### src/rtl/iir_biquad_cascade_axis.sv
// iir_biquad_cascade_axis: N-channel, M-stage cascaded IIR biquad filter.
// One time-shared MAC, AXI-Stream samples, AXI-Lite coefficients and status.
module iir_biquad_cascade_axis #(
  parameter int NUM_CH     = 2,
  parameter int NUM_STAGES = 2,
  parameter int DATA_W     = 16,
  parameter int COEF_W     = 18,
  parameter int COEF_FRAC  = 14,
  parameter int ADDR_W     = 8
) (
  input  logic                       aclk,
  input  logic                       aresetn,
  input  logic [NUM_CH*DATA_W-1:0]   s_axis_tdata,
  input  logic                       s_axis_tvalid,
  output logic                       s_axis_tready,
  input  logic                       s_axis_tlast,
  output logic [NUM_CH*DATA_W-1:0]   m_axis_tdata,
  output logic                       m_axis_tvalid,
  input  logic                       m_axis_tready,
  output logic                       m_axis_tlast,
  input  logic [ADDR_W-1:0]          s_axi_awaddr,
  input  logic                       s_axi_awvalid,
  output logic                       s_axi_awready,
  input  logic [31:0]                s_axi_wdata,
  input  logic [3:0]                 s_axi_wstrb,
  input  logic                       s_axi_wvalid,
  output logic                       s_axi_wready,
  output logic [1:0]                 s_axi_bresp,
  output logic                       s_axi_bvalid,
  input  logic                       s_axi_bready,
  input  logic [ADDR_W-1:0]          s_axi_araddr,
  input  logic                       s_axi_arvalid,
  output logic                       s_axi_arready,
  output logic [31:0]                s_axi_rdata,
  output logic [1:0]                 s_axi_rresp,
  output logic                       s_axi_rvalid,
  input  logic                       s_axi_rready
);

  localparam int NSEC   = NUM_STAGES * NUM_CH;
  localparam int PROD_W = DATA_W + COEF_W;
  localparam int ACC_W  = DATA_W + COEF_W + 3;
  localparam int SW     = (NUM_STAGES > 1) ? $clog2(NUM_STAGES) : 1;
  localparam int CW     = (NUM_CH > 1) ? $clog2(NUM_CH) : 1;
  localparam int IW     = (NSEC > 1) ? $clog2(NSEC) : 1;

  localparam logic [SW-1:0] ST_LAST = SW'(NUM_STAGES - 1);
  localparam logic [CW-1:0] CH_LAST = CW'(NUM_CH - 1);
  localparam logic signed [COEF_W-1:0] ONE =
    COEF_W'(1) << COEF_FRAC;
  localparam logic signed [ACC_W-1:0] HALF =
    ACC_W'(1) << (COEF_FRAC - 1);
  localparam logic signed [ACC_W-1:0] MAXV =
    {{(ACC_W-DATA_W+1){1'b0}}, {(DATA_W-1){1'b1}}};
  localparam logic signed [ACC_W-1:0] MINV = ~MAXV;

  typedef enum logic [1:0] {IDLE, CALC, OUT} state_t;

  state_t state;

  logic signed [COEF_W-1:0] coef [NUM_STAGES][5];
  logic signed [DATA_W-1:0] x1 [NSEC];
  logic signed [DATA_W-1:0] x2 [NSEC];
  logic signed [DATA_W-1:0] y1 [NSEC];
  logic signed [DATA_W-1:0] y2 [NSEC];
  logic signed [DATA_W-1:0] samp [NUM_CH];

  logic signed [ACC_W-1:0]  acc;
  logic signed [ACC_W-1:0]  acc_nxt;
  logic signed [ACC_W-1:0]  rnd;
  logic signed [ACC_W-1:0]  shf;
  logic signed [PROD_W-1:0] prod;
  logic signed [DATA_W-1:0] opd;
  logic signed [COEF_W-1:0] cf;
  logic signed [DATA_W-1:0] ysat;
  logic                     clip;

  logic [SW-1:0] stg;
  logic [CW-1:0] chn;
  logic [2:0]    ph;
  logic [IW-1:0] sec;
  logic          last_q;
  logic [NUM_CH*DATA_W-1:0] pack;

  logic enable;
  logic sat;
  logic busy;
  logic soft_clr;
  logic clip_now;

  assign busy = (state != IDLE);
  assign sec  = IW'(int'(stg) * NUM_CH + int'(chn));

  assign s_axis_tready = (state == IDLE) &&
    (enable || !m_axis_tvalid || m_axis_tready);

  // Operand/coefficient select for the shared multiplier
  always_comb begin
    opd = samp[chn];
    cf  = coef[stg][0];
    unique case (ph)
      3'd0: begin opd = samp[chn]; cf = coef[stg][0]; end
      3'd1: begin opd = x1[sec];   cf = coef[stg][1]; end
      3'd2: begin opd = x2[sec];   cf = coef[stg][2]; end
      3'd3: begin opd = y1[sec];   cf = coef[stg][3]; end
      3'd4: begin opd = y2[sec];   cf = coef[stg][4]; end
      default: ;
    endcase
  end

  assign prod    = opd * cf;
  assign acc_nxt = (ph > 3'd2) ? acc - ACC_W'(prod)
                               : acc + ACC_W'(prod);
  assign rnd     = acc + HALF;
  assign shf     = rnd >>> COEF_FRAC;

  always_comb begin
    ysat = shf[DATA_W-1:0];
    clip = 1'b0;
    if (shf > MAXV) begin
      ysat = {1'b0, {(DATA_W-1){1'b1}}};
      clip = 1'b1;
    end else if (shf < MINV) begin
      ysat = {1'b1, {(DATA_W-1){1'b0}}};
      clip = 1'b1;
    end
  end

  assign clip_now = (state == CALC) && (ph == 3'd5) && clip;

  always_comb begin
    pack = '0;
    for (int i = 0; i < NUM_CH; i++)
      pack[(NUM_CH-1-i)*DATA_W +: DATA_W] = samp[i];
  end

  always_ff @(posedge aclk) begin
    if (!aresetn) begin
      state         <= IDLE;
      stg           <= '0;
      chn           <= '0;
      ph            <= '0;
      acc           <= '0;
      last_q        <= 1'b0;
      m_axis_tvalid <= 1'b0;
      m_axis_tdata  <= '0;
      m_axis_tlast  <= 1'b0;
      for (int i = 0; i < NUM_CH; i++) samp[i] <= '0;
      for (int i = 0; i < NSEC; i++) begin
        x1[i] <= '0;
        x2[i] <= '0;
        y1[i] <= '0;
        y2[i] <= '0;
      end
    end else begin
      unique case (state)
        IDLE: begin
          if (m_axis_tvalid && m_axis_tready)
            m_axis_tvalid <= 1'b0;
          if (s_axis_tvalid && s_axis_tready) begin
            if (enable) begin
              for (int i = 0; i < NUM_CH; i++)
                samp[i] <= s_axis_tdata[(NUM_CH-1-i)*DATA_W +: DATA_W];
              last_q <= s_axis_tlast;
              stg    <= '0;
              chn    <= '0;
              ph     <= '0;
              acc    <= '0;
              state  <= CALC;
            end else begin
              m_axis_tdata  <= s_axis_tdata;
              m_axis_tlast  <= s_axis_tlast;
              m_axis_tvalid <= 1'b1;
            end
          end
        end
        CALC: begin
          if (ph != 3'd5) begin
            acc <= acc_nxt;
            ph  <= ph + 3'd1;
          end else begin
            x2[sec]   <= x1[sec];
            x1[sec]   <= samp[chn];
            y2[sec]   <= y1[sec];
            y1[sec]   <= ysat;
            samp[chn] <= ysat;
            acc       <= '0;
            ph        <= '0;
            if (chn == CH_LAST) begin
              chn <= '0;
              if (stg == ST_LAST) begin
                stg   <= '0;
                state <= OUT;
              end else begin
                stg <= stg + 1'b1;
              end
            end else begin
              chn <= chn + 1'b1;
            end
          end
        end
        OUT: begin
          if (!m_axis_tvalid) begin
            m_axis_tdata  <= pack;
            m_axis_tlast  <= last_q;
            m_axis_tvalid <= 1'b1;
          end else if (m_axis_tready) begin
            m_axis_tvalid <= 1'b0;
            state         <= IDLE;
          end
        end
        default: state <= IDLE;
      endcase
      if (soft_clr) begin
        for (int i = 0; i < NSEC; i++) begin
          x1[i] <= '0;
          x2[i] <= '0;
          y1[i] <= '0;
          y2[i] <= '0;
        end
      end
    end
  end

  logic [ADDR_W-1:0] aw_off;
  logic [ADDR_W-1:0] ar_off;
  logic [ADDR_W-6:0] aw_stage;
  logic [ADDR_W-6:0] ar_stage;
  logic [2:0]        aw_k;
  logic [2:0]        ar_k;
  logic aw_ctrl, aw_stat, aw_coef;
  logic ar_ctrl, ar_stat, ar_coef;
  logic hold, wr_fire;
  logic [31:0] coef_rd;
  logic [31:0] rd_mux;

  assign aw_off   = s_axi_awaddr - ADDR_W'(64);
  assign ar_off   = s_axi_araddr - ADDR_W'(64);
  assign aw_stage = aw_off[ADDR_W-1:5];
  assign ar_stage = ar_off[ADDR_W-1:5];
  assign aw_k     = aw_off[4:2];
  assign ar_k     = ar_off[4:2];

  assign aw_ctrl = (s_axi_awaddr == '0);
  assign aw_stat = (s_axi_awaddr == ADDR_W'(4));
  assign aw_coef = (s_axi_awaddr >= ADDR_W'(64)) &&
    (s_axi_awaddr[1:0] == 2'b00) && (aw_k < 3'd5) &&
    (aw_stage < (ADDR_W-5)'(NUM_STAGES));
  assign ar_ctrl = (s_axi_araddr == '0);
  assign ar_stat = (s_axi_araddr == ADDR_W'(4));
  assign ar_coef = (s_axi_araddr >= ADDR_W'(64)) &&
    (s_axi_araddr[1:0] == 2'b00) && (ar_k < 3'd5) &&
    (ar_stage < (ADDR_W-5)'(NUM_STAGES));

  // A sample accepted this cycle counts as busy for config writes
  assign hold = (aw_ctrl || aw_coef) &&
    (busy || (enable && s_axis_tvalid && s_axis_tready));
  assign wr_fire  = s_axi_awready && s_axi_awvalid && s_axi_wvalid;
  assign soft_clr = wr_fire && aw_ctrl && s_axi_wdata[1];

  assign s_axi_bresp = 2'b00;
  assign s_axi_rresp = 2'b00;

  always_comb begin
    coef_rd = '0;
    for (int s = 0; s < NUM_STAGES; s++)
      for (int k = 0; k < 5; k++)
        if (int'(ar_stage) == s && int'(ar_k) == k)
          coef_rd = 32'(coef[s][k]);
  end

  always_comb begin
    rd_mux = '0;
    unique case (1'b1)
      ar_ctrl: rd_mux = {31'd0, enable};
      ar_stat: rd_mux = {30'd0, busy, sat};
      ar_coef: rd_mux = coef_rd;
      default: rd_mux = '0;
    endcase
  end

  always_ff @(posedge aclk) begin
    if (!aresetn) begin
      s_axi_awready <= 1'b0;
      s_axi_wready  <= 1'b0;
      s_axi_bvalid  <= 1'b0;
      s_axi_arready <= 1'b0;
      s_axi_rvalid  <= 1'b0;
      s_axi_rdata   <= '0;
      enable        <= 1'b0;
      sat           <= 1'b0;
      for (int s = 0; s < NUM_STAGES; s++) begin
        coef[s][0] <= ONE;
        for (int k = 1; k < 5; k++) coef[s][k] <= '0;
      end
    end else begin
      s_axi_awready <= !s_axi_awready && s_axi_awvalid &&
        s_axi_wvalid && !s_axi_bvalid && !hold;
      s_axi_wready  <= !s_axi_awready && s_axi_awvalid &&
        s_axi_wvalid && !s_axi_bvalid && !hold;
      if (wr_fire) s_axi_bvalid <= 1'b1;
      else if (s_axi_bready) s_axi_bvalid <= 1'b0;
      if (wr_fire && aw_ctrl) enable <= s_axi_wdata[0];
      if (wr_fire && aw_stat && s_axi_wdata[0]) sat <= 1'b0;
      if (clip_now) sat <= 1'b1;
      if (wr_fire && aw_coef) begin
        for (int s = 0; s < NUM_STAGES; s++)
          for (int k = 0; k < 5; k++)
            if (int'(aw_stage) == s && int'(aw_k) == k)
              coef[s][k] <= s_axi_wdata[COEF_W-1:0];
      end
      s_axi_arready <= !s_axi_arready && s_axi_arvalid &&
        !s_axi_rvalid;
      if (s_axi_arready && s_axi_arvalid) begin
        s_axi_rvalid <= 1'b1;
        s_axi_rdata  <= rd_mux;
      end else if (s_axi_rready) begin
        s_axi_rvalid <= 1'b0;
      end
    end
  end

  logic unused;
  assign unused = ^{s_axi_wstrb, s_axi_wdata[31:COEF_W],
                    aw_off[1:0], ar_off[1:0]};

endmodule

### config.mk
export PLATFORM = ihp-sg13g2
export DESIGN_NAME = iir_biquad_cascade_axis
export DESIGN_NICKNAME = d
export VERILOG_FILES = /design/src/rtl/iir_biquad_cascade_axis.sv
export SDC_FILE = /design/constraint.sdc
export NUM_CORES = 2
export LEC_CHECK = 0
export BUFFER_PORTS_ARGS = -buffer_cell sg13g2_buf_2
export CAP_MARGIN = 20
export CELL_PAD_IN_SITES_DETAIL_PLACEMENT = 0
export CELL_PAD_IN_SITES_GLOBAL_PLACEMENT = 1
export CORE_ASPECT_RATIO = 1.25
export CORE_MARGIN = 22
export CORE_UTILIZATION = 44
export CTS_BUF_LIST = sg13g2_buf_2 sg13g2_buf_4 sg13g2_buf_8
export DETAILED_ROUTE_END_ITERATION = 10
export PLACE_DENSITY_LB_ADDON = 0.1
export SLEW_MARGIN = 10
export SYNTH_ARGS = -nofsm -noshare
export SYNTH_HDL_FRONTEND = slang
export SYNTH_SLANG_ARGS = --single-unit
### constraint.sdc
create_clock -name aclk -period 6 [get_ports aclk]
set_input_delay 0.3 -clock aclk [delete_from_list [all_inputs] [get_ports aclk]]
set_output_delay 0.3 -clock aclk [all_outputs]
set_load 0.03 [all_outputs]
**Word level (Yosys, flattened, before mapping)**

Memory sizes are Yosys's and may differ from the RTL's. A register that Yosys moved wholly into a read port is not among the register bits.
Cells that the tools add are included.
W data, S select, Z words.

- $add $sub $neg: 9
- Multiply operators: 1
- $lt $le $gt $ge: 9
- Eq/ne operators: 45
- Muxes and demuxes: 163
- Bitwise gates (word level): 76
- Reductions and logical operators: 84

Operators with widths:

| operator | count |
|---|---|
| $mux W32 | 13 |
| $mux W16 | 25 |
| $mux W18 | 10 |
| $mux W37 | 4 |
| $pmux W32 S3 | 1 |
| $mux W1 | 86 |
| $reduce_or A16 Y1 | 5 |
| $pmux W37 S2 | 1 |
| $pmux W18 S4 | 1 |
| $pmux W16 S4 | 1 |
| $pmux W32 S2 | 1 |
| $logic_and A1 B1 Y1 | 48 |
| $add A37 B15 Y37 const B | 1 |
| $add A37 B34 Y37 | 1 |
| $sub A37 B34 Y37 | 1 |
| $eq A2 B2 Y1 const B | 17 |
| $mul A16 B18 Y34 | 1 |
| $and A1 B1 Y1 | 32 |
| $or A1 B1 Y1 | 28 |
| $eq A3 B3 Y1 const B | 8 |
| $gt A23 B16 Y1 const B | 1 |
| $lt A23 B16 Y1 const B | 1 |
| $mux W2 | 11 |
| $eq A3 B2 Y1 const B | 6 |
| other kinds (29) | 83 |

- Flip-flop bits (word level): 117
- Bits in writable memories: 468
- Input bits: 94
- Output and inout port bits: 76
- Word-level logic and storage cells: 409
- Memories: 6

Memories:

| memory | words | bits a word | read ports | clocked after memory_dff | write ports | line | text |
|---|---|---|---|---|---|---|---|
| coef | 2 | 90 | 3 | 1 | 2 | 61 | `logic signed [COEF_W-1:0] coef [NUM_STAGES][5];` |
| x1 | 4 | 16 | 1 | 0 | 4 | 62 | `logic signed [DATA_W-1:0] x1 [NSEC];` |
| x2 | 4 | 16 | 1 | 0 | 4 | 63 | `logic signed [DATA_W-1:0] x2 [NSEC];` |
| y1 | 4 | 16 | 1 | 0 | 4 | 64 | `logic signed [DATA_W-1:0] y1 [NSEC];` |
| y2 | 4 | 16 | 1 | 0 | 4 | 65 | `logic signed [DATA_W-1:0] y2 [NSEC];` |
| samp | 2 | 16 | 3 | 1 | 2 | 66 | `logic signed [DATA_W-1:0] samp [NUM_CH];` |

**Logic depth before layout (Yosys ltp)**

- Depth after elaboration: 15
- Mapped depth: 64
- Depth with buffers taken out: 43

**Worst setup path before layout**

OpenSTA, ideal clock, no wires.

- Path type: register to register
- Start point: register chn
- End point: register acc[36]
- Library setup time: 126 ps
- Data arrival time: 6386 ps
- Required time: 5874 ps
- Setup slack: -512 ps
- Cell stages (with the launch flop): 63
- Path buffers: 20
- Clock period less this slack: 6512 ps
- Path through: dfrbpq_1 > buf_8 > buf_8 > buf_4 > buf_16 > buf_4 > mux4_1 > a221oi_1 > buf_2 > a22oi_1 > buf_2 > or3_1 > a21o_1 > buf_1 > and3_1 > buf_1 > o21ai_1 > a21o_1 > [27 not listed] > a21oi_2 > o21ai_1 > a22oi_1 > o21ai_1 > and2_1 > buf_8 > o21ai_1 > a22oi_1 > a21o_2 > buf_8 > a21oi_2 > or4_2 > a21oi_2 > buf_8 > nand3_1 > o21ai_1 > mux2_1 > a21oi_1

- Cells in the longest elaborated chain, start to end: 8
- Elaborated cells on any way between the ends: 12
- Classes of those cells: add/sub: 3; mul: 1; mux: 4; memory: 4

RTL lines:

| item | line | text |
|---|---|---|
| start, declared | 79 | `logic [CW-1:0] chn;` |
| start signal, assigned | 198 | `chn <= chn + 1'b1;` |
| $add A2 B1 Y2 * | 92 | `assign sec = IW'(int'(stg) * NUM_CH + int'(chn));` |
| $mem_v2 Z4 W16, on equally long branches | -- |  |
| $pmux W16 S4 * | 101 | `unique case (ph)` |
| $mul A16 B18 Y34 * | 111 | `assign prod = opd * cf;` |
| $add A37 B34 Y37 or $sub A37 B34 Y37 (tied branches) | 113, 112 |  |
| $mux W37 * | 112 | `assign acc_nxt = (ph > 3'd2) ? acc - ACC_W'(prod)` |
| $mux W37 * | 178 | `if (ph != 3'd5) begin` |
| $pmux W37 S2 * | 156 | `unique case (state)` |
| end signal, assigned | 179 | `acc <= acc_nxt;` |
| end, declared | 68 | `logic signed [ACC_W-1:0] acc;` |

Every way passes the cells marked *; elsewhere a longest branch is shown, timed or not.
A chain may end at the register's enable or synchronous reset.

**Worst setup path in the final report**

- Start point: register stg
- End point: register acc[34]

- Cells in the longest elaborated chain, start to end: 8
- Elaborated cells on any way between the ends: 12
- Classes of those cells: add/sub: 3; mul: 1; mux: 4; memory: 4

RTL lines:

| item | line | text |
|---|---|---|
| start, declared | 78 | `logic [SW-1:0] stg;` |
| start signal, assigned | 195 | `stg <= stg + 1'b1;` |
| $add A2 B1 Y2 * | 92 |  |
| $mem_v2 Z4 W16, on equally long branches | -- |  |
| $pmux W16 S4 * | 101 |  |
| $mul A16 B18 Y34 * | 111 |  |
| $add A37 B34 Y37 or $sub A37 B34 Y37 (tied branches) | 113, 112 |  |
| $mux W37 * | 112 |  |
| $mux W37 * | 178 |  |
| $pmux W37 S2 * | 156 |  |

Marked as above.

==> impl_metrics.tcl <==
set metrics [dict create \
    fill_cells 12189 \
    grt_pass1_wl_um 381000 \
    gp_congestion 0.538 \
    cts.sinks 573 \
    postPlaceCellArea_um2 108000 \
    swShare 0.162 \
    p_clk_frac 0.296 \
    fp.dieH_um 550 \
    ys_seq_area_frac 0.312 \
    whs_path_depth 3 \
    critical_path_class "flop to flop" \
    synth_area_um2 90000 \
    wl_per_cell_um 27.8 \
    antenna_found_initial 0 \
    wl_um 257000 \
    diodes 0 \
    status "finished with violations" \
    first_pass_iters 5 \
    fin_nets 9335 \
    dieWidth_um 449 \
    p_switching_mw 1.24 \
    worst_ep_required_time_ps 6300 \
    start_util 0.443 \
    finalClockSkew_ps 35.9 \
    relSlewSlack 0.663 \
    yosysWarnings 1 \
    critPathCaptureType "flop" \
    yosys.area_share.simple 0.242 \
    cp_data_arrival_time_ps 7470 \
    post-route-min-period_ps 7170 \
    violations "max-fanout violations, negative setup slack" \
    cts_buffers 90 \
    wl_metal4_um 17100 \
    dp_slack_ps -1260 \
    pin_count 170 \
    finalMaxSlewViolations 0 \
    tapCellCount 0 \
    drc 0 \
    wl_metal2_um 127000 \
    finalHoldViolCount 0 \
    fp-row-count 133 \
    overflow 0 \
    timing.fmax_ghz 0.139 \
    p_int_mw 6.44 \
    grt_usage 0.133 \
    synthCells 6640 \
    synth.avg_cell_area_um2 13.6 \
    drt_iter0_drc 3198 \
    utilization 0.554 \
    ant_nets 0 \
    post-route-period-util 1.20 \
    cpMaxStageDelayCell "or4_2" \
    cp-start-kind "flop" \
    synthToLayoutAreaGrowth_pct 24.9 \
    cts_root_buf "buf_8" \
    total_leakage_power_nw 6120 \
    core_um2 203000 \
    htreeDepth 4 \
    grt_pass1_vias 53190 \
    grt_start_max_net_pins 17 \
    worstHoldPathType "primary input to flop" \
    place_hpwl_um 214000 \
    design_power_total_mw 7.70 \
    p_per_area_nw_per_um2 68.4 \
    clock_latency_ps 440 \
    yosysUniqueCellTypes 44 \
    rsz0062_at_grt "yes" \
    synth_mux_area_frac 0.0643 \
    worst_pin_slew_ps 845 \
    wl_metal3_um 113000 \
    cts.path.max_buffers 3 \
    ys_ff_latch 573 \
    synth_ff_type "dfrbpq_1" \
    crit_top_cell "buf_1" \
    layout_setup_ws_ps -1170 \
    peakVddDrop_v 0.00334 \
    io_buffers 147 \
    clk_pin_slew_ps 30 \
    synth_compound_area_frac 0.183 \
    holdWs_ps 91.6 \
    slowest_delay_ps 270 \
    final_area_um2 112000 \
    ff2ff_path_depth 57 \
    cts_tree "built" \
    synth_xor_area_frac 0.104 \
    vias 54646 \
    drv_fanout 1 \
    drive_above_1_share 0.0840 \
    setup-violations-final 16 \
    via_per_inst 5.91 \
    seqPwrFrac 0.674 \
    synth_comb_area_leader "simple AND/OR/NAND/NOR gates" \
    comb_power_share 0.030 \
    drv_cap 0 \
    crit_fanout 6 \
    die_area_um2 247000 \
]
cells in the mapped netlist, drive strengths merged, types with 85 or more instances:
cell / count / area, µm²
xnor2: 476 / 6910
nor3: 85 / 793
a221oi: 127 / 1840
inv: 114 / 624
buf: 841 / 7950
nand2b: 95 / 862
and2: 156 / 1420
nand3: 482 / 4370
nor2: 419 / 3070
xor2: 167 / 2420
nand2: 996 / 7260
o21ai: 781 / 7090
a22oi: 243 / 2640
mux2: 212 / 3850
a21oi: 317 / 2940
a21o: 152 / 1940
dfrbpq: 573 / 28100
placed cells by master, fill, tap and decap left out, types with 95 or more instances in the layout:
| cell | count |
|---|---|
| nand2b_1 | 95 |
| a21o_1 | 148 |
| xor2_1 | 167 |
| a21oi_1 | 284 |
| buf_1 | 2203 |
| buf_8 | 219 |
| and2_1 | 151 |
| buf_2 | 364 |
| a221oi_1 | 127 |
| nand2_1 | 974 |
| a22oi_1 | 243 |
| mux2_1 | 210 |
| nor2_1 | 404 |
| nand3_1 | 482 |
| dfrbpq_1 | 569 |
| tiehi | 573 |
| o21ai_1 | 781 |
| xnor2_1 | 476 |
| inv_1 | 112 |
stage by stage:
| step | TNS (ps) | cells |
|---|---|---|
| after floorplan | -2280 | 7215 |
| after global placement | -9130 | 9006 |
| after detailed placement | -10760 | 9007 |
| after CTS | -9320 | 9239 |
| after global routing | -19780 | 9250 |
| final | -10630 | 9250 |
metal layers:
metal | GRT usage | up-vias | share of wire
Metal3 | 0.213 | 1835 | 0.44
Metal2 | 0.317 | 24905 | 0.49
Metal5 | 0.000917 | - | 0.0027
Metal4 | 0.0105 | 52 | 0.066
Metal1 | - | 27854 | -
layout make-up:
cell class | count | area [µm²] | share of cell area
inverter | 114 | 624 | 0.00555
tie | 577 | 4190 | 0.0372
multi-input combinational | 5110 | 53700 | 0.477
clock buffer | 98 | 2310 | 0.0206
clock inverter | 3 | 25.4 | 0.000226
timing repair buffer | 2775 | 23600 | 0.209
sequential | 573 | 28100 | 0.250
critical path, delay by kind of cell (launching register included):
kind | cells | cell delay [ps]
xor gates and xnor gates | 3 | 430
muxes | 3 | 480
and+or+nand+nor | 14 | 1750
DFF | 1 | 230
AOI/OAI and AO/OA | 21 | 2540
buffers and inverters | 16 | 1590
logic make-up (layout without fill, tap and decap cells):
family,Yosys count,in the layout
other,2,577
buffers and inverters,955,2990
muxes,263,263
AOI/OAI and AO/OA,1620,1620
DFF,573,573
xor gates and xnor gates,643,643
and+or+nand+nor,2584,2584
flip-flops by register name, indices dropped and copies added, names as in the netlist, 2 cells and up, named ones only:
| register | flops |
|---|---|
| acc | 37 |
| s_axi_rdata | 18 |
| y1 | 64 |
| x1 | 64 |
| ph | 3 |
| coef | 180 |
| samp | 32 |
| y2 | 64 |
| state | 2 |
| m_axis_tdata | 32 |
| x2 | 64 |
power groups by stage:
stage	sequential, mW	combinational [mW]	clock [mW]
floorplan	5.26	0.120	0
global placement	5.24	0.216	0
detailed placement	5.24	0.217	0
CTS	5.19	0.221	2.28
global route	5.18	0.255	2.42
finish	5.19	0.230	2.28
repair_timing:
action	CTS	global route
gates resized for setup	92	28
setup endpoints to repair	15	18
hold endpoints to repair	7	8
cloned	0	0
setup buffers	155	21
pin swaps	184	62
hold buffers	8	8
final timing paths:
kind | start | end | slack [ps]
setup reg to reg | stg | acc[34] | -1170
setup / recovery | stg | acc[34] | -1170
hold reg to reg | s_axi_arready | s_axi_arready | 280
hold / removal | s_axi_rready | s_axi_rvalid | 90
Note: power is estimated with default switching activity, not from simulation.
